<file path="config.mk">
export PLATFORM = ihp-sg13g2
export DESIGN_NAME = mem_access_ctrl_flat
export DESIGN_NICKNAME = d
export VERILOG_FILES = /design/src/rtl/mem_access_ctrl_if.sv /design/src/rtl/mem_access_ctrl.sv /design/src/flat_wrapper.sv
export SDC_FILE = /design/constraint.sdc
export NUM_CORES = 1
export LEC_CHECK = 0
export BUFFER_PORTS_ARGS = -buffer_cell sg13g2_buf_2
export CORE_MARGIN = 24
export CORE_UTILIZATION = 50
export CTS_BUF_LIST = sg13g2_buf_2 sg13g2_buf_4 sg13g2_buf_8
export DETAILED_ROUTE_END_ITERATION = 10
export PLACE_DENSITY_LB_ADDON = 0.25
export SYNTH_ARGS = -nofsm -noshare
export SYNTH_HDL_FRONTEND = slang
export SYNTH_SLANG_ARGS = --single-unit
</file>
<file path="constraint.sdc">
create_clock -name clk -period 1.15 [get_ports clk]
set_input_delay 0.0575 -clock clk [delete_from_list [all_inputs] [get_ports clk]]
set_output_delay 0.0575 -clock clk [all_outputs]
set_load 0.05 [all_outputs]
</file>
<file path="src/rtl/mem_access_ctrl_if.sv">
// CPU-side request/response bundle plus the data-memory port of mem_access_ctrl.
// The slave modport is the controller's view; master is the CPU/memory environment's view.
interface mem_access_ctrl_if #(
  parameter int ADDR_W = 10
) ();
  logic              req;
  logic              st;
  logic [2:0]        op;
  logic [ADDR_W-1:0] addr;
  logic [31:0]       wdata;
  logic [ADDR_W-1:0] dm_addr;
  logic [31:0]       dm_din;
  logic              dm_we;
  logic [31:0]       dm_dout;
  logic [31:0]       rdata;
  logic              done;
  logic              busy;
  logic              err;

  modport slave (
    input  req, st, op, addr, wdata, dm_dout,
    output dm_addr, dm_din, dm_we, rdata, done, busy, err
  );

  modport master (
    output req, st, op, addr, wdata, dm_dout,
    input  dm_addr, dm_din, dm_we, rdata, done, busy, err
  );
endinterface

</file>
<file path="src/rtl/mem_access_ctrl.sv">
// Multicycle load/store controller in front of a byte-addressed little-endian word memory.
// Sub-word stores are done as read-modify-write on the aligned word; load results are registered.
module mem_access_ctrl #(
  parameter int ADDR_W = 10
) (
  input  logic               clk,
  input  logic               rst_n,
  mem_access_ctrl_if.slave   bus
);

  localparam logic [2:0] OP_B  = 3'b000;
  localparam logic [2:0] OP_H  = 3'b001;
  localparam logic [2:0] OP_W  = 3'b010;
  localparam logic [2:0] OP_BU = 3'b100;
  localparam logic [2:0] OP_HU = 3'b101;

  typedef enum logic [2:0] {
    S_IDLE, S_LD, S_ST, S_RMW_RD, S_RMW_WR, S_ERR, S_DONE
  } state_t;

  state_t            state;
  logic [2:0]        op_p0;
  logic [1:0]        off_p0;
  logic [15:0]       wdata_p0;
  logic [ADDR_W-1:0] dm_addr_r;
  logic [31:0]       dm_din_r;
  logic              dm_we_r;
  logic [31:0]       rdata_r;
  logic              done_r;
  logic              err_r;

  function automatic logic is_bad(input logic st, input logic [2:0] op, input logic [1:0] off);
    is_bad = 1'b1;
    case (op)
      OP_B:    is_bad = 1'b0;
      OP_H:    is_bad = off[0];
      OP_W:    is_bad = (off != 2'b00);
      OP_BU:   is_bad = st;
      OP_HU:   is_bad = st | off[0];
      default: is_bad = 1'b1;
    endcase
  endfunction

  function automatic logic [31:0] load_ext(input logic [31:0] word, input logic [2:0] op,
                                           input logic [1:0] off);
    logic signed [7:0]  b_s;
    logic signed [15:0] h_s;
    b_s = word[{off, 3'b000} +: 8];
    h_s = word[{off[1], 4'b0000} +: 16];
    case (op)
      OP_B:    load_ext = 32'(b_s);
      OP_H:    load_ext = 32'(h_s);
      OP_BU:   load_ext = {24'h0, b_s};
      OP_HU:   load_ext = {16'h0, h_s};
      default: load_ext = word;
    endcase
  endfunction

  function automatic logic [31:0] merge(input logic [31:0] word, input logic [15:0] wd,
                                        input logic half, input logic [1:0] off);
    merge = word;
    if (half) merge[{off[1], 4'b0000} +: 16] = wd;
    else      merge[{off, 3'b000} +: 8]      = wd[7:0];
  endfunction

  // Stage p0: request latched at accept; outputs to dm are registered alongside the state
  always_ff @(posedge clk or negedge rst_n) begin
    if (!rst_n) begin
      state     <= S_IDLE;
      op_p0     <= '0;
      off_p0    <= '0;
      wdata_p0  <= '0;
      dm_addr_r <= '0;
      dm_din_r  <= '0;
      dm_we_r   <= 1'b0;
      rdata_r   <= '0;
      done_r    <= 1'b0;
      err_r     <= 1'b0;
    end else begin
      done_r <= 1'b0;
      case (state)
        S_IDLE: begin
          if (bus.req) begin
            op_p0     <= bus.op;
            off_p0    <= bus.addr[1:0];
            wdata_p0  <= bus.wdata[15:0];
            err_r     <= 1'b0;
            dm_addr_r <= {bus.addr[ADDR_W-1:2], 2'b00};
            if (is_bad(bus.st, bus.op, bus.addr[1:0])) begin
              state <= S_ERR;
            end else if (!bus.st) begin
              state <= S_LD;
            end else if (bus.op == OP_W) begin
              state    <= S_ST;
              dm_we_r  <= 1'b1;
              dm_din_r <= bus.wdata;
            end else begin
              state <= S_RMW_RD;
            end
          end
        end
        S_LD: begin
          rdata_r <= load_ext(bus.dm_dout, op_p0, off_p0);
          state   <= S_DONE;
          done_r  <= 1'b1;
        end
        S_RMW_RD: begin
          // dm_din doubles as the merge buffer for the write cycle
          dm_din_r <= merge(bus.dm_dout, wdata_p0, (op_p0 == OP_H), off_p0);
          dm_we_r  <= 1'b1;
          state    <= S_RMW_WR;
        end
        S_ST, S_RMW_WR: begin
          dm_we_r  <= 1'b0;
          dm_din_r <= '0;
          state    <= S_DONE;
          done_r   <= 1'b1;
        end
        S_ERR: begin
          err_r  <= 1'b1;
          state  <= S_DONE;
          done_r <= 1'b1;
        end
        S_DONE: begin
          dm_addr_r <= '0;
          state     <= S_IDLE;
        end
        default: state <= S_IDLE;
      endcase
    end
  end

  assign bus.dm_addr = dm_addr_r;
  assign bus.dm_din  = dm_din_r;
  assign bus.dm_we   = dm_we_r;
  assign bus.rdata   = rdata_r;
  assign bus.done    = done_r;
  assign bus.err     = err_r;
  assign bus.busy    = (state != S_IDLE);

endmodule
</file>
<file path="src/flat_wrapper.sv">
// flat-port wrapper written by rule: the top's interface ports become plain ports
module mem_access_ctrl_flat 
#(
  parameter int ADDR_W = 10
)
  (clk, rst_n, bus_req, bus_st, bus_op, bus_addr, bus_wdata, bus_dm_dout, bus_dm_addr, bus_dm_din, bus_dm_we, bus_rdata, bus_done, bus_busy, bus_err);
  mem_access_ctrl_if #(.ADDR_W(ADDR_W)) bus_i ();
  input  logic clk;
  input  logic rst_n;
  input wire logic [$bits(bus_i.req)-1:0] bus_req;
  input wire logic [$bits(bus_i.st)-1:0] bus_st;
  input wire logic [$bits(bus_i.op)-1:0] bus_op;
  input wire logic [$bits(bus_i.addr)-1:0] bus_addr;
  input wire logic [$bits(bus_i.wdata)-1:0] bus_wdata;
  input wire logic [$bits(bus_i.dm_dout)-1:0] bus_dm_dout;
  output wire logic [$bits(bus_i.dm_addr)-1:0] bus_dm_addr;
  output wire logic [$bits(bus_i.dm_din)-1:0] bus_dm_din;
  output wire logic [$bits(bus_i.dm_we)-1:0] bus_dm_we;
  output wire logic [$bits(bus_i.rdata)-1:0] bus_rdata;
  output wire logic [$bits(bus_i.done)-1:0] bus_done;
  output wire logic [$bits(bus_i.busy)-1:0] bus_busy;
  output wire logic [$bits(bus_i.err)-1:0] bus_err;
  assign bus_i.req = bus_req;
  assign bus_i.st = bus_st;
  assign bus_i.op = bus_op;
  assign bus_i.addr = bus_addr;
  assign bus_i.wdata = bus_wdata;
  assign bus_i.dm_dout = bus_dm_dout;
  assign bus_dm_addr = bus_i.dm_addr;
  assign bus_dm_din = bus_i.dm_din;
  assign bus_dm_we = bus_i.dm_we;
  assign bus_rdata = bus_i.rdata;
  assign bus_done = bus_i.done;
  assign bus_busy = bus_i.busy;
  assign bus_err = bus_i.err;
  mem_access_ctrl #(.ADDR_W(ADDR_W)) u_core (.clk(clk), .rst_n(rst_n), .bus(bus_i));
endmodule
</file>
# Yosys cells after proc, flatten, opt, wreduce, memory -nomap -nowiden
# Index checks and enable logic that the tools add are counted.
classes:
  mux: 27
  reduce_logical: 14
  bitwise_logic: 1
  magnitude_cmp: 0
  div_mod_pow: 0
  multipliers: 0
  add_sub_neg: 2
  eq_ne: 17
  shift: 6
ops:
  columns: ["op", "n"]
  rows:
  - ["$mux W32", 5]
  - ["$pmux W32 S4", 1]
  - ["$pmux W32 S3", 1]
  - ["$bwmux W32", 2]
  - ["$shift A16 B7 Y32 const A", 1]
  - ["$shift A8 B7 Y32 const A", 1]
  - ["$shiftx A16 B7 Y32", 1]
  - ["$shiftx A32 B6 Y16", 1]
  - ["$shiftx A32 B6 Y8", 1]
  - ["$shiftx A8 B7 Y32", 1]
  - ["$eq A3 B3 Y1 const B", 7]
  - ["$pmux W10 S2", 1]
  - ["$neg A5 Y7", 2]
  - ["$mux W10", 1]
  - ["$eq A3 B1 Y1 const B", 3]
  - ["$eq A3 B2 Y1 const B", 3]
  - ["$logic_not A3 Y1", 3]
  - ["$mux W1", 9]
  - ["$mux W3", 3]
  - ["$pmux W3 S3", 1]
  - ["$ne A2 B2 Y1 const B", 3]
  - ["$reduce_and A2 Y1", 3]
  - ["$reduce_bool A2 Y1", 3]
  - ["$reduce_bool A3 Y1", 2]
  - ["other kinds (8)", 8]
word_totals:
  output_inout_bits: 78
  rom_bits: 0
  wordCells: 77
  mem_count: 0
  regBits: 101
  ram_bits: 0
  latch_bits: 0
  in_bits: 81

# Logic depth before layout (Yosys ltp)
# Gate-level depths: netlist of run 1.
depth:
  ltp_word: 7
  ltp_mapped: 9
  mapped_depth_nobuf: 5

# Worst setup path after synthesis of run 1
# OpenSTA, ideal clock, no wires.
synth_path:
  path_kind: "register -> register"
  start: "register u_core.state[1]"
  end: "register u_core.dm_addr_r[7], in the netlist u_core.bus.dm_addr[7]"
  synth_period_minus_slack_ps: 1183
  setup_ps: 125
  path_stages_with_launch: 9
  setup_slack_ps: -33
  path_buffers: 3
  required_ps: 1025
  arrival_time_ps: 1058
  cell_sequence: "dfrbpq_1 buf_8 nor3_2 inv_1 nor2_1 buf_2 buf_4 nand2_1 a21oi_1"
synth_between:
  elab_chain_len: 3
  word_cells_on_any_way: 6
  cone_classes: "eq/ne: 2; mux: 1; reduce/logical: 3"
synth_rtl:
  columns: ["item", "line", "text"]
  rows:
  - ["from (decl)", "mem_access_ctrl.sv:21", "state_t state;"]
  - ["from (signal assigned)", "mem_access_ctrl.sv:69", "state <= S_IDLE;"]
  - ["from (signal assigned)", "mem_access_ctrl.sv:90", "state <= S_ERR;"]
  - ["from (signal assigned)", "mem_access_ctrl.sv:92", "state <= S_LD;"]
  - ["$eq A3 B3 Y1 or $logic_not A3 Y1 (tied branches)", "mem_access_ctrl.sv:81", "case (state)"]
  - ["$reduce_bool A2 Y1 (no source line) or $ne A2 B2 Y1 (tied branches)", null, null]
  - ["$reduce_and A2 Y1 (no source line)", null, null]
  - ["to (signal assigned)", "mem_access_ctrl.sv:88", "dm_addr_r <= {bus.addr[ADDR_W-1:2], 2'b00};"]
  - ["to (decl)", "mem_access_ctrl.sv:25", "logic [ADDR_W-1:0] dm_addr_r;"]
# Several ways; a longest one is shown, not always the timed one.
# A chain may end at the register's enable or synchronous reset.

# Worst setup path in the final report of run 1
layout_path:
  start: "register u_core.state[1]"
  end: "register u_core.dm_din_r[11], in the netlist u_core.bus.dm_din[11]"
layout_between:
  elab_chain_len: 4
  word_cells_on_any_way: 12
  cone_classes: "eq/ne: 7; mux: 1; reduce/logical: 4"
layout_rtl:
  columns: ["item", "line", "text"]
  rows:
  - ["$eq A3 B2 Y1 or $eq A3 B3 Y1 (tied branches)", "mem_access_ctrl.sv:81", null]
  - ["$reduce_or A2 Y1", null, null]
  - ["$reduce_bool A3 Y1 (no source line)", null, null]
  - ["$reduce_and A5 Y1 (no source line)", null, null]
  - ["to (signal assigned)", "mem_access_ctrl.sv:96", "dm_din_r <= bus.wdata;"]
  - ["to (signal assigned)", "mem_access_ctrl.sv:109", "dm_din_r <= merge(bus.dm_dout, wdata_p0, (op_p0 == OP_H), off_p0);"]
  - ["to (decl)", "mem_access_ctrl.sv:26", "logic [31:0] dm_din_r;"]
# Several ways; a longest one is shown, not always the timed one.

==> results of run 1 <==
## what timing repair did
item / CTS / global route
hold buffers: 16 / 9
resized for setup: 14 / 33
pin swaps: 5 / 24
setup endpoints to repair: 75 / 67
hold endpoints to repair: 16 / 9
setup buffers: 1 / 7
## sequential cells by signal, summed over array words and instances (netlist names)
| register | count |
|---|---|
| u_core.bus.err | 1 |
| u_core.bus.rdata | 32 |
| u_core.bus.dm_din | 32 |
| u_core.bus.dm_we | 1 |
| u_core.off_p0 | 2 |
| u_core.state | 3 |
| u_core.op_p0 | 3 |
| u_core.bus.dm_addr | 8 |
| u_core.wdata_p0 | 16 |
| u_core.bus.done | 1 |
## routing by layer
layer	track usage [%]	vias to the layer above	wire [um]	part of all wire [%]
Metal5	0	-	98	0.37
Metal4	0.0373	6	1230	4.7
Metal3	15.2	193	11400	43
Metal2	24.9	2636	13600	52
Metal1	-	2770	-	-
## layout by cell type, fill, tap and decap left out, types with 7 or more instances in the layout
master         instances
nand3b_1              10
dlygate4sd3_1         25
mux2_1                30
buf_8                 34
o21ai_1               62
buf_4                  9
a22oi_1               76
buf_2                183
buf_1                 69
dfrbpq_1              94
nand3_1               17
a21oi_1               32
nand2_1               71
nor2b_1                7
nor2_1                27
a221oi_1               8
nand4_1                9
inv_1                 89
## report_power, final
| part | switching [mW] | internal (mW) | total (mW) |
|---|---|---|---|
| combinational | 5.25 | 3.32 | 8.56 |
| clock | 0.893 | 1.11 | 2.01 |
| sequential | 0.653 | 7.04 | 7.69 |
| total | 6.79 | 11.5 | 18.3 |
## cell families after synthesis
| kind of cell | share of synthesized area [%] |
|---|---|
| AOI/OAI and AO/OA | 19.3 |
| and+or+nand+nor | 14.9 |
| buffers and inverters | 10.5 |
| DFF | 49.3 |
| muxes | 5.92 |
| other | 0.0738 |
## worst max-delay path: stages (launching register included)
cell	delay, ns
dfrbpq_2	0.19
buf_2	0.08
nor3_2	0.09
nand4_1	0.15
buf_4	0.14
and2_2	0.15
buf_2	0.12
a22oi_1	0.09
## cell type report
type                       count  area (um^2)
sequential                    99         4860
fill                         954         6210
clock buffer                  17          401
clock inverter                13         70.8
inverter                      77          421
multi-input combinational    392         4000
timing repair buffer         303         3100
tie                            2         14.5
## how the worst min path moves through the flow
stage,startpoint,to,slack (ns),depth (start not counted)
2_1_floorplan,rst_n,u_core.bus.dm_addr[2]$_DFFE_PN0P_,0.15,0
3_3_place_gp,bus_addr[4],u_core.bus.dm_addr[4]$_DFFE_PN0P_,0.23,3
4_1_cts,bus_wdata[2],u_core.wdata_p0[2]$_DFFE_PN0P_,0.002,3
5_1_grt,bus_wdata[26],u_core.bus.dm_din[26]$_DFFE_PN0P_,0.008,3
6_report,bus_wdata[2],u_core.wdata_p0[2]$_DFFE_PN0P_,0.02,3
3_5_place_dp,bus_wdata[5],u_core.wdata_p0[5]$_DFFE_PN0P_,0.23,3
==> results.md, run 1 <==
* Max_slew headroom at 90.5%
* Synth top area cells: dfrbpq_1, a22oi_1, o21ai_1, mux2_1, nand2_1
* TritonCTS clock tree: done
* Dpl ws at -0.0574 ns
* Vias after detailed routing at 5605
* Reg-to-Reg End: u_core.bus.dm_din[11]$_DFFE_PN0P_
* Port Buffers at approximately 160
* Die ar. at 35400 um^2
* Wire length of the first global-routing pass at about 40000 um
* Worst EP arrival at 1.24 ns
* Placed cell areas at roughly 12000 um^2
* RSZ-0062 raised after global routing: yes
* Cell taking the most area after synthesis: dfrbpq_1
* Critical setup path kind: reg -> reg
* Setup TNS at 0 ns
* Synthesized cell area at between 9000 and 10000 um^2
* Layout Nets at around 970
* Yosys top cell area share at between 40% and 50%
* Peak fanout along the critical path at 8
* Final setup vio count at 0
* DRT Pass-1 Iters at 5
* Root Driver: buf_8
* Post-route setup slack at ~0.0062 ns
* DRC Markers at 0
* CTS Buf Count at 17
* Final WL at roughly 26000 um
* Vert. Die Dim at roughly 190 um
* Tap cells at 0
* Share of layout cells above drive strength 1 at ~28%
* Slew @ Worst Pin at 0.237 ns
* Total track usage at about a tenth
* Core Area at roughly 19000 um^2
* Min Tclk post-route at approximately 1.1 ns
* Reg2Reg Setup Slack at 0.006 ns
* Critical Path Sink: u_core.bus.dm_din[11]$_DFFE_PN0P_
* Die Wd at approximately 190 um
* Routed length per instance at roughly 30 um
* MaxCap Viol Count at 0
* Avg Cell Area, Syn at around 16 um^2
* Initial antenna violation count at 0
* Clock Sinks at 99
* Synth Warn # at 1
* Max-fanout violation count at 1
* H-tree Lvls at 4
* Initial Utilization at 51.6%
* Yosys reg bits at 99
* Largest net degree at the start of global routing at 17
* GRT overflow at 0
* HP Class: in -> reg
* # IOs at 159
* Worst Path Required at ~1.3 ns
* Status: finished with violations
* Area Growth Syn to Fin at 30.8%
* Worst setup SP type: flip-flop
* Pwr Total at about 18 mW
* Netlist cell types at 29
* Min Hold Slack at 0.0190 ns
* N_diodes at 0
* Setup crit start: u_core.state[1]$_DFFE_PN0P_
* Antenna Nets Post-Route at 0
* Fin area at between 10000 and 15000 um^2
* Clk slew on worst S/H paths at roughly 0.030 ns
* Sequential fraction of the synthesis area at ~50%
* Global placer's final weighted congestion at 0.562
* Initial DRC Count at between 400 and 500
* Fin cells at between 900 and 1000
* Clock Skew at 0.00319 ns
* Top post-synthesis cells by count: dfrbpq_1, inv_1, a22oi_1
* Hold Fails Final Rpt at 0
* Clock Latency Late Sink at ~0.23 ns
* Post-Synthesis Cells at 626
* Dpl cells at 840
* Drt via density at 6.21
* Pwr Density at 1420 nW/um^2
* Max-slew violation count at 0
* Most numerous cell in the Yosys netlist: dfrbpq_1
* Crit. End Element: flip-flop
* Fin crit share at between 90 and 100%
* Vias in the first global route at 5599
* Achievable clock frequency at just under 900 MHz
* Reg2Reg Depth at 7
* DP HPWL at around 21000 um
* Num rows at 36
* Worst IR Drop VDD at 26.2 mV
* Synth Flop Type: dfrbpq_1
* Clock tree buffer depth at 2
* Failing checks: max-fanout violations
* Worst r2r src: u_core.state[1]$_DFFE_PN0P_
* Leak at 478 nW
* Final core occ at approximately two thirds
Note: power is estimated with default switching activity, not from simulation.
==> run 2: changes to the inputs <==
--- a/config.mk
+++ b/config.mk
@@ -9,8 +9,10 @@
 export CORE_MARGIN = 24
 export CORE_UTILIZATION = 50
 export CTS_BUF_LIST = sg13g2_buf_2 sg13g2_buf_4 sg13g2_buf_8
+export CTS_CLUSTER_SIZE = 8
 export DETAILED_ROUTE_END_ITERATION = 10
 export PLACE_DENSITY_LB_ADDON = 0.25
+export RECOVER_POWER = 100
 export SYNTH_ARGS = -nofsm -noshare
 export SYNTH_HDL_FRONTEND = slang
 export SYNTH_SLANG_ARGS = --single-unit
==> run 2 against run 1 <==
  * Wire length shrank 0.11%
  * Hold slack lost 0.0042 ns
  * Via count grew 0.87%
  * Total power shrank 1.6%
  * Combinational power shrank 3.3%
  * Critical path depth grew 1
  * The run ends with max-fanout violations, negative setup slack unresolved
  * Count of clock-buffer cells in the layout is the same
==> results.md, run 2 (synthesis gave the netlist of run 1 again) <==
* Status: finished with violations
* Failing checks: max-fanout violations, negative setup slack
* Slew @ Worst Pin at 0.258 ns (+0.0205 ns)
* Hold Fails Final Rpt at 0 (unchanged)
* Dpl cells at 840 (unchanged)
* Fin crit share at 101% (+1.4 points)
* Die ar. at 35400 um^2 (unchanged)
* Busiest grt layer: Metal2
* Slowest-stage cell, CP: dfrbpq_2
* Final core occ at 66.4% (-1.0 points)
* WL Metal4 at 1320 um (+6.9%)
* N_diodes at 0 (unchanged)
* Largest net degree at the start of global routing at 17 (unchanged)
* Min Tclk post-route at 1.16 ns (+0.0162 ns)
* H-tree Lvls at 4 (unchanged)
* Tap cells at 0 (unchanged)
* CTS Buf Count at 17 (unchanged)
* Antenna Nets Post-Route at 0 (unchanged)
* Num rows at 36 (unchanged)
* # IOs at 159 (unchanged)
* DRT Pass-1 Iters at 5 (unchanged)
* Wire length of the first global-routing pass at 39600 um (unchanged)
* Critical setup path kind: reg -> reg
* Fin cells at 903 (unchanged)
* Min Hold Slack at 0.0148 ns (-0.00415 ns)
* Setup TNS at -0.0145 ns (-0.0145 ns)
* Share of layout cells above drive strength 1 at 18.2% (-9.4 points)
* Max_slew headroom at 89.7% (-0.82 points)
* HP Class: in -> reg
* Initial antenna violation count at 0 (unchanged)
* Global placer's final weighted congestion at 0.562 (unchanged)
* Dpl ws at -0.0574 ns (unchanged)
* Die Wd at 188 um (unchanged)
* CP Cell Sequence: buf_2 -> nor3_2 -> buf_2 -> inv_2 -> nor2_1 -> buf_4 -> nand2_1 -> a21oi_1
* Fin area at 12700 um^2 (-1.5%)
* Leak at 477 nW (-0.34%)
* Clock Latency Late Sink at 0.24 ns (about the same)
* Core Area at 19100 um^2 (unchanged)
* Peak fanout along the critical path at 8 (unchanged)
* Worst setup SP type: flip-flop
* Final WL at 26300 um (-0.11%)
* DRC Markers at 0 (unchanged)
* DP HPWL at 21300 um (unchanged)
* Worst Path Required at 1.25 ns (about the same)
* Crit. End Element: flip-flop
* Total track usage at 9.77% (unchanged)
* Root Driver: buf_8
* Clock tree buffer depth at 2 (unchanged)
* Port Buffers at 156 (unchanged)
* Clk slew on worst S/H paths at 0.03 ns (about the same)
* MaxCap Viol Count at 0 (unchanged)
* Max-slew violation count at 0 (unchanged)
* Placed cell areas at 11700 um^2 (unchanged)
* Drt via density at 6.26 (+0.87%)
* Most frequent cells in the layout: buf_1, buf_2, dfrbpq_1
* Worst IR Drop VDD at 26.4 mV (+0.75%)
* Worst path bufs/invs at 4 (+1)
* Routed length per instance at 29.1 um (-0.11%)
* Vias in the first global route at 5599 (unchanged)
* Initial Utilization at 51.6% (unchanged)
* Clock Skew at 0.00337 ns (+0.000182 ns)
* Clock Sinks at 99 (unchanged)
* Metal3 wire length at 11500 um (+0.72%)
* Post-route setup slack at -0.00998 ns (-0.0162 ns)
* Area Growth Syn to Fin at 28.8%
* Worst path max stage delay at 0.19 ns (about the same)
* Most common cell after layout, fill and taps aside: buf_1
* RSZ-0062 raised after global routing: yes
* Grt Metal2 use at 24.9% (unchanged)
* Initial DRC Count at 451 (+12%)
* Layout Nets at 973 (unchanged)
* Metal2 WL at 13500 um (-0.82%)
* GRT overflow at 0 (unchanged)
* Final setup vio count at 2 (+2)
* Pwr Density at 1420 nW/um^2 (-0.14%)
* Cell repeated most along the worst path: buf_2
* Vias after detailed routing at 5654 (+0.87%)
* TritonCTS clock tree: done
* Vert. Die Dim at 188 um (unchanged)
* Pwr Total at 18.0 mW (-1.6%)
* Worst EP arrival at 1.26 ns (+0.02 ns)
* Max-fanout violation count at 1 (unchanged)
* Grt Metal3 use at 15.2% (unchanged)
* Metal4 usage at 0.0373% (unchanged)
* Crit-path leading delay family: buffers and inverters
* Achievable clock frequency at 862 MHz (-1.4%)
[run 2: changes by cell type in the layout (fill, tap and decap cells not counted)]
cell | before | now
buf_1 | 69 | 153
buf_2 | 183 | 102
buf_8 | 34 | 32
buf_4 | 9 | 8
nor2_1 | 27 | 28
nor2_2 | 3 | 2
[run 2: report_power, final]
part	internal [mW]	switching [mW]	total (mW)
clock network	1.11	0.898	2.01
logic	3.03	5.25	8.28
registers	7.04	0.635	7.67
[run 2: what timing repair did]
item	4_1_cts	5_1_grt
hold buffers	16	9
resized for setup	14	33
endpoints found under the setup margin	75	67
hold endpoints to repair	16	9
pin swaps	5	24
setup buffers	1	7
[run 2: worst min-delay path, cell delays in order]
cell and delay, ns:
buf_2 0.07, nand2_1 0.04, o21ai_1 0.05
[run 2: final timing paths]
check	start	end	slack, ns	depth (start not counted)
setup / recovery	u_core.state[1]$_DFFE_PN0P_	u_core.bus.dm_addr[9]$_DFFE_PN0P_	-0.01	8
hold / removal	bus_wdata[2]	u_core.wdata_p0[2]$_DFFE_PN0P_	0.01	3
setup reg to reg	u_core.state[1]$_DFFE_PN0P_	u_core.bus.dm_addr[9]$_DFFE_PN0P_	-0.01	8
hold reg to reg	u_core.bus.rdata[5]$_DFFE_PN0P_	u_core.bus.rdata[5]$_DFFE_PN0P_	0.29	2
max in group asynchronous	rst_n	u_core.bus.dm_din[18]$_DFFE_PN0P_	0.45	3
min in group asynchronous	rst_n	u_core.bus.dm_addr[6]$_DFFE_PN0P_	0.11	1
[run 2: final cells by class]
type                            count  area, um^2
Clock buffer                       17         401
Clock inverter                     13        70.8
Tie cell                            2        14.5
Fill cell                        1001        6400
Sequential cell                    99        4860
Multi-Input combinational cell    392        3990
Timing Repair Buffer              303        2910
Inverter                           77         421
[run 2: routing by layer]
layer   share of wire (%)  vias up
Metal5              0.046        -
Metal4                5.0        4
Metal3                 44      223
Metal2                 51     2658
Metal1                  -     2769
